## src/rtl/memory_arbiter_if.sv

```systemverilog
// Requester-side bus of the memory arbiter: one instance per requesting port.
// The requester drives the master modport; the arbiter uses the slave modport.
interface memory_arbiter_if #(
    parameter int DATA_WIDTH    = 16,
    parameter int ADDRESS_WIDTH = 16
) ();
    logic                     request;
    logic                     write_enable;
    logic [ADDRESS_WIDTH-1:0] address;
    logic [DATA_WIDTH-1:0]    write_data;
    logic                     acknowledge;
    logic [DATA_WIDTH-1:0]    read_data;

    modport master (
        output request, write_enable, address, write_data,
        input  acknowledge, read_data
    );

    modport slave (
        input  request, write_enable, address, write_data,
        output acknowledge, read_data
    );
endinterface

```

## src/rtl/memory_arbiter.sv

```systemverilog
// Round-robin arbiter sharing one synchronous memory port between two requesters,
// sequencing each access through IDLE -> ISSUE -> (WAIT) -> RESPOND.
module memory_arbiter #(
    parameter int DATA_WIDTH    = 16,
    parameter int ADDRESS_WIDTH = 16,
    parameter int READ_LATENCY  = 1
) (
    input  logic                     clock,
    input  logic                     reset,
    memory_arbiter_if.slave          port0,
    memory_arbiter_if.slave          port1,
    input  logic [DATA_WIDTH-1:0]    memory_read_data,
    output logic                     memory_write_enable,
    output logic [ADDRESS_WIDTH-1:0] memory_address,
    output logic [DATA_WIDTH-1:0]    memory_write_data,
    output logic                     busy,
    output logic                     owner
);

    localparam logic [1:0] IDLE    = 2'd0;
    localparam logic [1:0] ISSUE   = 2'd1;
    localparam logic [1:0] WAIT    = 2'd2;
    localparam logic [1:0] RESPOND = 2'd3;

    localparam logic [1:0] LATENCY_LOAD = 2'(READ_LATENCY);

    logic [1:0]               state_r;
    logic [1:0]               state_nxt_s;
    logic                     grant_s;
    logic                     capture_s;
    logic                     grant_port_s;
    logic                     grant_we_s;
    logic [ADDRESS_WIDTH-1:0] grant_addr_s;
    logic [DATA_WIDTH-1:0]    grant_wdata_s;

    logic                     owner_r;
    logic                     last_owner_r;
    logic                     we_r;
    logic [ADDRESS_WIDTH-1:0] addr_r;
    logic [DATA_WIDTH-1:0]    wdata_r;
    logic [1:0]               cnt_r;
    logic                     mem_we_r;
    logic                     ack0_r;
    logic                     ack1_r;
    logic                     busy_r;
    logic [DATA_WIDTH-1:0]    rdata0_r;
    logic [DATA_WIDTH-1:0]    rdata1_r;

    // Arbitration: a tie goes to the port that did not own the previous access.
    always_comb begin
        grant_port_s = 1'b0;
        if (port0.request && port1.request) begin
            grant_port_s = ~last_owner_r;
        end else if (port1.request) begin
            grant_port_s = 1'b1;
        end else begin
            grant_port_s = 1'b0;
        end
        grant_we_s    = grant_port_s ? port1.write_enable : port0.write_enable;
        grant_addr_s  = grant_port_s ? port1.address      : port0.address;
        grant_wdata_s = grant_port_s ? port1.write_data   : port0.write_data;
    end

    // Next-state logic; capture_s marks the edge where the wait counter hits zero.
    always_comb begin
        state_nxt_s = state_r;
        grant_s     = 1'b0;
        capture_s   = 1'b0;
        case (state_r)
            IDLE: begin
                if (port0.request || port1.request) begin
                    grant_s     = 1'b1;
                    state_nxt_s = ISSUE;
                end else begin
                    state_nxt_s = IDLE;
                end
            end
            ISSUE: begin
                if (we_r) begin
                    state_nxt_s = RESPOND;
                end else begin
                    state_nxt_s = WAIT;
                end
            end
            WAIT: begin
                if (cnt_r == 2'd1) begin
                    capture_s   = 1'b1;
                    state_nxt_s = RESPOND;
                end else begin
                    state_nxt_s = WAIT;
                end
            end
            RESPOND: state_nxt_s = IDLE;
            default: state_nxt_s = IDLE;
        endcase
    end

    // State register.
    always_ff @(posedge clock or negedge reset) begin
        if (!reset) begin
            state_r <= IDLE;
        end else begin
            state_r <= state_nxt_s;
        end
    end

    // Latch the granted request; these registers also drive the memory bus and hold afterwards.
    always_ff @(posedge clock or negedge reset) begin
        if (!reset) begin
            owner_r      <= 1'b0;
            last_owner_r <= 1'b1;
            we_r         <= 1'b0;
            addr_r       <= '0;
            wdata_r      <= '0;
        end else if (grant_s) begin
            owner_r      <= grant_port_s;
            last_owner_r <= grant_port_s;
            we_r         <= grant_we_s;
            addr_r       <= grant_addr_s;
            wdata_r      <= grant_wdata_s;
        end
    end

    // Read-latency counter: loaded in ISSUE, counts down through WAIT.
    always_ff @(posedge clock or negedge reset) begin
        if (!reset) begin
            cnt_r <= 2'd0;
        end else if (state_r == ISSUE) begin
            cnt_r <= LATENCY_LOAD;
        end else if (state_r == WAIT) begin
            cnt_r <= cnt_r - 2'd1;
        end
    end

    // Read data is captured only into the owning port; the other port keeps its last result.
    always_ff @(posedge clock or negedge reset) begin
        if (!reset) begin
            rdata0_r <= '0;
            rdata1_r <= '0;
        end else if (capture_s) begin
            if (owner_r) begin
                rdata1_r <= memory_read_data;
            end else begin
                rdata0_r <= memory_read_data;
            end
        end
    end

    // Status outputs are registered from the next state so they line up with the state itself.
    always_ff @(posedge clock or negedge reset) begin
        if (!reset) begin
            mem_we_r <= 1'b0;
            ack0_r   <= 1'b0;
            ack1_r   <= 1'b0;
            busy_r   <= 1'b0;
        end else begin
            mem_we_r <= grant_s & grant_we_s;
            ack0_r   <= (state_nxt_s == RESPOND) & ~owner_r;
            ack1_r   <= (state_nxt_s == RESPOND) & owner_r;
            busy_r   <= (state_nxt_s != IDLE);
        end
    end

    assign memory_write_enable = mem_we_r;
    assign memory_address      = addr_r;
    assign memory_write_data   = wdata_r;
    assign busy                = busy_r;
    assign owner               = owner_r;
    assign port0.acknowledge   = ack0_r;
    assign port0.read_data     = rdata0_r;
    assign port1.acknowledge   = ack1_r;
    assign port1.read_data     = rdata1_r;

endmodule

```

## src/flat_wrapper.sv

```systemverilog
// flat-port wrapper written by rule: the top's interface ports become plain ports
module memory_arbiter_flat 
#(
    parameter int DATA_WIDTH    = 16,
    parameter int ADDRESS_WIDTH = 16,
    parameter int READ_LATENCY  = 1
)
  (clock, reset, memory_read_data, memory_write_enable, memory_address, memory_write_data, busy, owner, port0_request, port0_write_enable, port0_address, port0_write_data, port0_acknowledge, port0_read_data, port1_request, port1_write_enable, port1_address, port1_write_data, port1_acknowledge, port1_read_data);
  memory_arbiter_if #(.DATA_WIDTH(DATA_WIDTH), .ADDRESS_WIDTH(ADDRESS_WIDTH)) port0_i ();
  memory_arbiter_if #(.DATA_WIDTH(DATA_WIDTH), .ADDRESS_WIDTH(ADDRESS_WIDTH)) port1_i ();
  input  logic clock;
  input  logic reset;
  input  logic [DATA_WIDTH-1:0] memory_read_data;
  output logic memory_write_enable;
  output logic [ADDRESS_WIDTH-1:0] memory_address;
  output logic [DATA_WIDTH-1:0] memory_write_data;
  output logic busy;
  output logic owner;
  input wire logic [$bits(port0_i.request)-1:0] port0_request;
  input wire logic [$bits(port0_i.write_enable)-1:0] port0_write_enable;
  input wire logic [$bits(port0_i.address)-1:0] port0_address;
  input wire logic [$bits(port0_i.write_data)-1:0] port0_write_data;
  output wire logic [$bits(port0_i.acknowledge)-1:0] port0_acknowledge;
  output wire logic [$bits(port0_i.read_data)-1:0] port0_read_data;
  input wire logic [$bits(port1_i.request)-1:0] port1_request;
  input wire logic [$bits(port1_i.write_enable)-1:0] port1_write_enable;
  input wire logic [$bits(port1_i.address)-1:0] port1_address;
  input wire logic [$bits(port1_i.write_data)-1:0] port1_write_data;
  output wire logic [$bits(port1_i.acknowledge)-1:0] port1_acknowledge;
  output wire logic [$bits(port1_i.read_data)-1:0] port1_read_data;
  assign port0_i.request = port0_request;
  assign port0_i.write_enable = port0_write_enable;
  assign port0_i.address = port0_address;
  assign port0_i.write_data = port0_write_data;
  assign port0_acknowledge = port0_i.acknowledge;
  assign port0_read_data = port0_i.read_data;
  assign port1_i.request = port1_request;
  assign port1_i.write_enable = port1_write_enable;
  assign port1_i.address = port1_address;
  assign port1_i.write_data = port1_write_data;
  assign port1_acknowledge = port1_i.acknowledge;
  assign port1_read_data = port1_i.read_data;
  memory_arbiter #(.DATA_WIDTH(DATA_WIDTH), .ADDRESS_WIDTH(ADDRESS_WIDTH), .READ_LATENCY(READ_LATENCY)) u_core (.clock(clock), .reset(reset), .port0(port0_i), .port1(port1_i), .memory_read_data(memory_read_data), .memory_write_enable(memory_write_enable), .memory_address(memory_address), .memory_write_data(memory_write_data), .busy(busy), .owner(owner));
endmodule
```

## config.mk

```make
export PLATFORM = ihp-sg13g2
export DESIGN_NAME = memory_arbiter_flat
export DESIGN_NICKNAME = d
export VERILOG_FILES = /design/src/rtl/memory_arbiter_if.sv /design/src/rtl/memory_arbiter.sv /design/src/flat_wrapper.sv
export SDC_FILE = /design/constraint.sdc
export NUM_CORES = 1
export LEC_CHECK = 0
export ABC_AREA = 0
export BUFFER_PORTS_ARGS = -buffer_cell sg13g2_buf_1
export CAP_MARGIN = 20
export CORE_ASPECT_RATIO = 1.5
export CORE_MARGIN = 20
export CORE_UTILIZATION = 45
export DETAILED_ROUTE_END_ITERATION = 16
export PLACE_DENSITY_LB_ADDON = 0.25
export SLEW_MARGIN = 20
export SYNTH_ARGS = -nofsm -noshare
export SYNTH_HDL_FRONTEND = slang
export SYNTH_SLANG_ARGS = --single-unit
```

## constraint.sdc

```tcl
create_clock -name clock -period 1.95 [get_ports clock]
set_input_delay 0.195 -clock clock [delete_from_list [all_inputs] [get_ports clock]]
set_output_delay 0.195 -clock clock [all_outputs]
set_load 0.02 [all_outputs]
```

==> results_dict.tcl, run 1 <==
set metrics [dict create \
    outcome "finished with violations" \
    violations "max-fanout violations" \
    endpoint_kind "flop" \
    htree_levels 4 \
    nets 586 \
    io_pins 155 \
    cts_setup_buffers 0 \
    vias_per_cell 5.95 \
    hold_viol 0 \
    ir_drop_uv 10700 \
    grt_pass1_wl_mm 21.6 \
    finalCriticalPeriod_ns 1.32 \
    synth-seq-area-share 0.590 \
    path_class "reg2reg" \
    critPathLaunchType "flop" \
    drive_above_1_share 0.0457 \
    p_leak_nw 379 \
    hold_buffers 0 \
    gp_congestion 0.570 \
    clock_skew_ns 0.0235 \
    metal2_length_mm 7.45 \
    portBuffers 154 \
    numCtsBuffers 17 \
    antenna_found_initial 0 \
    seqPwrFrac 0.477 \
    syn_nets 393 \
    min_to "u_core.memory_write_data[3]$_DFFE_PN0P_" \
    cp.required_ns 2.11 \
    drv_fanout 1 \
    synth_cell_types 22 \
    p_comb_frac 0.282 \
    wl_mm 14.4 \
    final_cell_mix "205 x buf_1, 75 x dfrbpq_1, 66 x nand4_1" \
    ys_warn_count 1 \
    overflow 0 \
    rows 37 \
    switching_power_mw 1.97 \
    dr.pass1.iters 4 \
    worstPathArrival_ns 1.48 \
    drt_iter0_drc 219 \
    maxCapViolCount 0 \
    fmax_mhz 758 \
    nWellTaps 0 \
    hold_path_class "in2reg" \
    rsz0062_at_grt "no" \
    num_antenna_cells 0 \
    dieArea_um2 25100 \
    ant_nets 0 \
    metal3WireLength_mm 6.77 \
    mappedNetlistArea_um2 6230 \
    grt_start_max_net_pins 17 \
    min_path_cells 3 \
    slew_headroom 0.880 \
    metal4_length_um 147 \
    syn2layout_area_growth_pct 31.3 \
    hpwl_mm 12.0 \
    clockPowerShare 0.242 \
    start_util 0.466 \
    p_sw_frac 0.276 \
    reg2reg_to "u_core.memory_address[3]$_DFFE_PN0P_" \
    slew_violations 0 \
    ctsResizeCount 0 \
    final_core_util 0.612 \
    avgSynthCellArea_um2 20.3 \
    coreArea_um2 13400 \
    worstHoldStart "port1_write_data[3]" \
    die_h_um 184 \
    fin_tns_setup_ns 0 \
    grt_usage 0.0788 \
    clk_pin_slew_ns 0.03 \
    syn_inst 307 \
    power_density_nw_per_um2 871 \
    clock-root-buffer "buf_8" \
    setup_viol 0 \
    layout_commonest_cell "buf_1" \
    worstMarginPinSlew_ns 0.302 \
    first_global_vias 3263 \
    reg2reg_slack_ns 0.63 \
    crit_fanout 8 \
    p_int_mw 5.15 \
    reg2reg_depth 6 \
    r2r_start "u_core.state_r[0]$_DFF_PN0_" \
    routedWlPerCell_um 28.6 \
    drc 0 \
    fp.dieW_um 136 \
    vias 2992 \
    cts_tree "built" \
    ys_ff_latch 75 \
    cts_buffer_depth 2 \
    post-route-period-util 0.676 \
    clock_latency_ns 0.30 \
    clock_sinks 75 \
]
[worst max-delay path by stage]
| stage | to | cells after the start | start |
|---|---|---|---|
| 2_1_floorplan | u_core.port0.read_data[10]$_DFFE_PN0P_ | 5 | u_core.state_r[1]$_DFF_PN0_ |
| 3_3_place_gp | u_core.memory_address[3]$_DFFE_PN0P_ | 6 | u_core.state_r[1]$_DFF_PN0_ |
| 3_5_place_dp | u_core.memory_write_data[8]$_DFFE_PN0P_ | 6 | port0_request |
| 4_1_cts | u_core.memory_address[3]$_DFFE_PN0P_ | 6 | u_core.state_r[0]$_DFF_PN0_ |
| 5_1_grt | u_core.memory_address[3]$_DFFE_PN0P_ | 6 | u_core.state_r[0]$_DFF_PN0_ |
| 6_report | u_core.memory_address[3]$_DFFE_PN0P_ | 6 | u_core.state_r[0]$_DFF_PN0_ |
[cell type report]
| cell class | instances | area [um2] |
|---|---|---|
| fill | 694 | 5180 |
| sequential | 75 | 3670 |
| multi-input combinational | 196 | 2200 |
| timing repair buffer | 209 | 1520 |
| clock buffer | 17 | 749 |
| clock inverter | 5 | 27.2 |
| inverter | 1 | 5.44 |
[kinds of logic after synthesis]
logic type	count (synthesis)	share of synthesized area
flops	75	0.590
simple gates	124	0.199
buf+inv	36	0.0571
compound gates	38	0.0556
mux	33	0.0961
xor+xnor	1	0.00233
[metal layers]
| metal | share of wire | track usage | vias up |
|---|---|---|---|
| Metal1 | - | - | 1609 |
| Metal2 | 0.52 | 0.194 | 1343 |
| Metal3 | 0.47 | 0.128 | 40 |
| Metal4 | 0.010 | 0 | 0 |
| Metal5 | 0 | 0 | - |
[power by group through the flow]
stage               Combinational [mW]  Clock (mW)  Sequential (mW)
floorplan                        0.996           0             3.74
global placement                  1.99           0             3.40
detailed placement                2.02           0             3.42
CTS                               2.03        1.74             3.41
global route                      2.19        1.81             3.46
finish                            2.01        1.72             3.39
[sequential cells by signal, summed over array words and instances, names as in the netlist]
register	count
u_core.owner	1
u_core.port0.acknowledge	1
u_core.state_r	2
u_core.memory_write_enable	1
u_core.busy	1
u_core.cnt_r	2
u_core.port1.read_data	16
u_core.memory_write_data	16
u_core.we_r	1
u_core.port1.acknowledge	1
u_core.memory_address	16
u_core.port0.read_data	16
u_core.last_owner_r	1
[critical path, cell delays in order (launching register included)]
cell and delay, ns:
dfrbpq_1 0.23, nor2_1 0.22, buf_1 0.21, buf_2 0.15
buf_1 0.16, nand4_1 0.15, nand3_1 0.06
[per-stage QoR]
| step | area, um2 | worst slack, ns | total power [mW] | hold WS [ns] | cells |
|---|---|---|---|---|---|
| finish | 8180 | 0.631 | 7.12 | 0.0780 | 503 |
| floorplan | 6230 | 0.992 | 4.73 | 0.291 | 307 |
| CTS | 8180 | 0.647 | 7.18 | 0.0687 | 503 |
| detailed placement | 7400 | 0.649 | 5.44 | 0.308 | 481 |
| global placement | 7400 | 0.680 | 5.39 | 0.301 | 481 |
| global route | 8180 | 0.475 | 7.47 | 0.0465 | 503 |
[cells in the mapped netlist]
master | instances | area share
dfrbpq_1 | 75 | 0.59
nand4_1 | 66 | 0.12
nand3_1 | 37 | 0.054
o21ai_1 | 36 | 0.052
mux2_1 | 33 | 0.096
buf_1 | 15 | 0.017
buf_2 | 14 | 0.020
nor2_1 | 5 | 0.0058
nand2_1 | 4 | 0.0047
buf_4 | 3 | 0.0070
buf_8 | 3 | 0.011
nor2b_1 | 3 | 0.0044
or2_1 | 3 | 0.0044
nand2b_1 | 2 | 0.0029
a21oi_1 | 1 | 0.0015
a22oi_1 | 1 | 0.0017
and3_1 | 1 | 0.0020
inv_1 | 1 | 0.00087
nand2_2 | 1 | 0.0017
nand3b_1 | 1 | 0.0020
nor2b_2 | 1 | 0.0020
xnor2_1 | 1 | 0.0023
(Power assumes the default switching activity.)
==> run 2, diff against run 1 <==
--- a/config.mk
+++ b/config.mk
@@ -10,7 +10,7 @@
 export CAP_MARGIN = 20
 export CORE_ASPECT_RATIO = 1.5
 export CORE_MARGIN = 20
-export CORE_UTILIZATION = 45
+export CORE_UTILIZATION = 44
 export DETAILED_ROUTE_END_ITERATION = 16
 export PLACE_DENSITY_LB_ADDON = 0.25
 export SLEW_MARGIN = 20
==> constraint.sdc (replaced) <==
create_clock -name clock -period 1.1 [get_ports clock]
set_input_delay 0.11 -clock clock [delete_from_list [all_inputs] [get_ports clock]]
set_output_delay 0.11 -clock clock [all_outputs]
set_load 0.02 [all_outputs]
==> results_dict.tcl, run 2 (same netlist as run 1, synthesis figures left out) <==
set metrics [dict create \
    htree_levels 4 \
    coreArea_um2 13600 \
    ant_nets 0 \
    slew_headroom 0.914 \
    rsz0062_at_grt "no" \
    slew_violations 0 \
    register_area_um2 3670 \
    nWellTaps 0 \
    grt_usage 0.0858 \
    grt_start_max_net_pins 17 \
    worstMarginPinSlew_ns 0.217 \
    cp_slowest_cell "dfrbpq_1" \
    vias 3280 \
    overflow 0 \
    path_class "reg2reg" \
    ir_drop_uv 10400 \
    fmax_mhz 964 \
    routedWlPerCell_um 28.7 \
    n_fill_cell 635 \
    crit_fanout 7 \
    die_h_um 186 \
    worstPathArrival_ns 1.21 \
    postPlaceCellArea_um2 7780 \
    post-route-period-util 0.943 \
    setup_viol 0 \
    clk_pin_slew_ns 0.03 \
    multi_input_area_um2 2210 \
    clock_skew_ns 0.0117 \
    num_antenna_cells 0 \
    drt_iter0_drc 194 \
    clock_latency_ns 0.30 \
    first_global_vias 3466 \
    drc 0 \
    place_ws_ns 0.0578 \
    p_leak_nw 359 \
    wl_mm 15.9 \
    outcome "finished with violations" \
    start_util 0.459 \
    path_cells "nor2b_1, and3_1, buf_4, mux2_1" \
    clock_sinks 75 \
    cts_tree "built" \
    fin_tns_setup_ns 0 \
    final_core_util 0.668 \
    io_pins 155 \
    maxCapViolCount 0 \
    violations "max-fanout violations" \
    fin_ws_ns 0.0628 \
    critPathLaunchType "flop" \
    antenna_found_initial 0 \
    hold_path_class "in2reg" \
    layout_commonest_cell "buf_1" \
    power_density_nw_per_um2 1450 \
    fp.dieW_um 137 \
    grt_pass1_wl_mm 23.7 \
    max_stage_delay_ns 0.21 \
    portBuffers 154 \
    rows 37 \
    dieArea_um2 25500 \
    drv_fanout 1 \
    drive_above_1_share 0.0922 \
    endpoint_kind "flop" \
    numCtsBuffers 17 \
    cts_buffer_depth 2 \
    hold_viol 0 \
    syn2layout_area_growth_pct 45.5 \
    vias_per_cell 5.93 \
    hpwl_mm 12.6 \
    dr.pass1.iters 4 \
    final_cell_mix "199 x buf_1, 75 x dfrbpq_1, 66 x nand4_1" \
    design_area_um2 9060 \
    cp.required_ns 1.28 \
    clock-root-buffer "buf_8" \
    finalCriticalPeriod_ns 1.04 \
    gp_congestion 0.605 \
    nets 636 \
]
run 2: cell count changes in the layout (fill, tap and decap cells not counted), sizes merged:
cell         before  now
buf             226  246
dlygate4sd3       0   30
run 2: layer usage:
layer   track usage  share of wire  vias up  routed length (um)
Metal4      0.00132          0.027        4                 424
Metal5            0        0.00063        -                  10
Metal2        0.219           0.52     1478                8220
Metal3        0.135           0.46       87                7240
Metal1            -              -     1711                   -
run 2: metrics by stage:
step	cells	power (mW)	hold slack [ns]
finish	553	13.1	0.00881
global route	553	13.7	0.00172
CTS	549	13.2	0.000384
detailed placement	500	10.0	0.296
global placement	500	9.90	0.293
floorplan	307	8.39	0.207
run 2: area by class of cell:
type | instances | area share
timing repair buffer | 259 | 0.265
clock inverter | 5 | 0.00300
inverter | 1 | 0.000600
sequential | 75 | 0.405
clock buffer | 17 | 0.0827
multi-input combinational | 196 | 0.243
run 2: what timing repair did:
item / CTS / global route
setup buffers: 0 / 1
endpoints found under the hold margin: 20 / 5
hold buffers: 27 / 3
endpoints found under the setup margin: 0 / 22
gates resized for setup: 0 / 7
run 2: path summary, 6_finish.rpt:
| check | startpoint | to | slack [ns] | cells past startpoint |
|---|---|---|---|---|
| max | u_core.cnt_r[0]$_DFFE_PN0P_ | u_core.port0.read_data[9]$_DFFE_PN0P_ | 0.06 | 4 |
| min | port1_write_data[3] | u_core.memory_write_data[3]$_DFFE_PN0P_ | 0.009 | 3 |
| max reg2reg | u_core.cnt_r[0]$_DFFE_PN0P_ | u_core.port0.read_data[9]$_DFFE_PN0P_ | 0.06 | 4 |
| min reg2reg | u_core.port0.read_data[3]$_DFFE_PN0P_ | u_core.port0.read_data[3]$_DFFE_PN0P_ | 0.31 | 1 |
| max in group asynchronous | reset | u_core.port0.read_data[15]$_DFFE_PN0P_ | 0.62 | 4 |
| min in group asynchronous | reset | u_core.last_owner_r$_DFFE_PN1P_ | 0.12 | 2 |
run 2: power breakdown:
part / switching [mW] / internal, mW
clock: 0.879 / 2.19
sequential: 0.463 / 5.53
combinational: 2.25 / 1.81
run 2: critical path, delay by kind of cell (launching register included):
| family | cells | cell delay [ns] |
|---|---|---|
| buf+inv | 1 | 0.15 |
| flops | 1 | 0.21 |
| mux | 1 | 0.16 |
| simple gates | 2 | 0.39 |
==> run 3, diff against run 2 <==
--- a/config.mk
+++ b/config.mk
@@ -8,9 +8,11 @@
 export ABC_AREA = 0
 export BUFFER_PORTS_ARGS = -buffer_cell sg13g2_buf_1
 export CAP_MARGIN = 20
+export CELL_PAD_IN_SITES_DETAIL_PLACEMENT = 1
+export CELL_PAD_IN_SITES_GLOBAL_PLACEMENT = 1
 export CORE_ASPECT_RATIO = 1.5
 export CORE_MARGIN = 20
-export CORE_UTILIZATION = 44
+export CORE_UTILIZATION = 39
 export DETAILED_ROUTE_END_ITERATION = 16
 export PLACE_DENSITY_LB_ADDON = 0.25
 export SLEW_MARGIN = 20
==> constraint.sdc (replaced) <==
create_clock -name clock -period 0.98 [get_ports clock]
set_input_delay 0.098 -clock clock [delete_from_list [all_inputs] [get_ports clock]]
set_output_delay 0.098 -clock clock [all_outputs]
set_load 0.02 [all_outputs]
==> results_dict.tcl, run 3 (same netlist as run 1, synthesis figures left out) <==
set metrics [dict create \
    start_util 0.401 \
    clock_latency_ns 0.30 \
    worstMarginPinSlew_ns 0.215 \
    nets 667 \
    switching_power_mw 4.23 \
    fp.dieW_um 143 \
    clock-root-buffer "buf_8" \
    coreArea_um2 15500 \
    hpwl_mm 13.7 \
    worstPathArrival_ns 1.13 \
    r2r_start "u_core.state_r[0]$_DFF_PN0_" \
    final_cell_mix "198 x buf_1, 74 x dfrbpq_1, 66 x nand4_1" \
    outcome "finished with violations" \
    routedWlPerCell_um 32.9 \
    reg2reg_depth 5 \
    gp_congestion 0.602 \
    slew_violations 0 \
    clockPowerShare 0.230 \
    hold_path_class "in2reg" \
    finalCriticalPeriod_ns 0.971 \
    critPathCapture "u_core.memory_write_data[3]$_DFFE_PN0P_" \
    drt_iter0_drc 221 \
    n_fill_cell 987 \
    wl_mm 19.2 \
    final_cells 584 \
    io_pins 155 \
    violations "max-fanout violations" \
    crit_start "u_core.state_r[0]$_DFF_PN0_" \
    syn2layout_area_growth_pct 53.2 \
    vias 3603 \
    drive_above_1_share 0.0993 \
    first_global_vias 3753 \
    cts_tree "built" \
    dieArea_um2 27900 \
    maxCapViolCount 0 \
    p_leak_nw 396 \
    clock_skew_ns 0.0159 \
    antenna_found_initial 0 \
    post-route-period-util 0.990 \
    drc 0 \
    htree_levels 4 \
    num_antenna_cells 0 \
    overflow 0 \
    cp.required_ns 1.14 \
    endpoint_kind "flop" \
    p_int_mw 10.8 \
    crit_fanout 7 \
    die_h_um 195 \
    critPathLaunchType "flop" \
    cts_buffer_depth 2 \
    grt_usage 0.0891 \
    setup_viol 0 \
    layout_commonest_cell "buf_1" \
    drv_fanout 1 \
    seqPwrFrac 0.448 \
    nWellTaps 0 \
    reg2reg_to "u_core.memory_write_data[3]$_DFFE_PN0P_" \
    grt_pass1_wl_mm 27.3 \
    vias_per_cell 6.17 \
    numCtsBuffers 17 \
    fin_tns_setup_ns 0 \
    power_density_nw_per_um2 1580 \
    fmax_mhz 1030 \
    grt_start_max_net_pins 17 \
    reg2reg_slack_ns 0.009 \
    p_sw_frac 0.281 \
    ir_drop_uv 14600 \
    rsz0062_at_grt "yes" \
    path_class "reg2reg" \
    path_cells "nor2_2, buf_4, buf_1, nand4_1, nand3_1" \
    clk_pin_slew_ns 0.03 \
    clock_sinks 75 \
    slew_headroom 0.914 \
    ant_nets 0 \
    p_comb_frac 0.322 \
    hold_viol 0 \
    portBuffers 154 \
    dr.pass1.iters 4 \
    rows 40 \
    cp_slowest_cell "dfrbpq_1" \
    place_inst 504 \
    max_stage_delay_ns 0.20 \
]
[run 3: how the worst min path moves through the flow]
stage | from | end | slack, ns | cells past startpoint
finish | port1_write_data[10] | u_core.memory_write_data[10]$_DFFE_PN0P_ | 0.006 | 3
global placement | port1_write_data[1] | u_core.memory_write_data[1]$_DFFE_PN0P_ | 0.28 | 3
global route | memory_read_data[11] | u_core.port1.read_data[11]$_DFFE_PN0P_ | 0.0003 | 2
floorplan | reset | u_core.busy$_DFF_PN0_ | 0.20 | 0
CTS | memory_read_data[9] | u_core.port1.read_data[9]$_DFFE_PN0P_ | 0.0002 | 2
detailed placement | port1_write_data[6] | u_core.memory_write_data[6]$_DFFE_PN0P_ | 0.29 | 3
[run 3: critical path, delay by kind of cell (launching register included)]
| kind | cells | cell delay (ns) |
|---|---|---|
| and+or+nand+nor | 3 | 0.38 |
| buffers and inverters | 2 | 0.27 |
| DFF | 1 | 0.20 |
[run 3: timing repair]
| item | in CTS | in global routing |
|---|---|---|
| cloned | 0 | 0 |
| setup buffers | 0 | 1 |
| gates resized for setup | 1 | 8 |
| endpoints found under the setup margin | 10 | 53 |
| hold buffers | 44 | 13 |
| pin swaps | 0 | 4 |
| hold endpoints to repair | 33 | 14 |
[run 3: final cells by class]
cell class	instances	area, um2	area share
Clock buffer	17	749	0.0785
Multi-Input combinational cell	196	2210	0.231
Inverter	1	5.44	0.000570
Clock inverter	5	27.2	0.00285
Timing Repair Buffer	290	2880	0.302
Sequential cell	75	3680	0.385
[run 3: power groups by stage]
stage	clock, mW	combinational [mW]	sequential [mW]
after floorplan	0	1.98	7.43
after global placement	0	4.49	6.71
after detailed placement	0	4.62	6.74
after CTS	3.49	4.74	6.73
after global routing	3.64	5.26	6.85
final	3.46	4.85	6.74
[run 3: layer usage]
| metal | global-route usage | share of wire | wire (um) |
|---|---|---|---|
| Metal2 | 0.234 | 0.56 | 10800 |
| Metal3 | 0.132 | 0.41 | 7970 |
| Metal4 | 0 | 0.025 | 471 |
| Metal5 | 0 | 0 | 0 |
[run 3: through the flow]
stage          hold WS [ns]  setup WS, ns  power [mW]  instance area (um2)   util
2_1_floorplan         0.195        0.0222        9.41                 6230      -
3_3_place_gp          0.280        0.0470        11.2                 7790  0.502
3_5_place_dp          0.291       -0.0289        11.4                 7790  0.502
4_1_cts            0.000166        0.0198        15.0                 9290  0.598
5_1_grt            0.000280       -0.0631        15.7                 9540  0.614
6_report            0.00561       0.00944        15.0                 9540  0.614
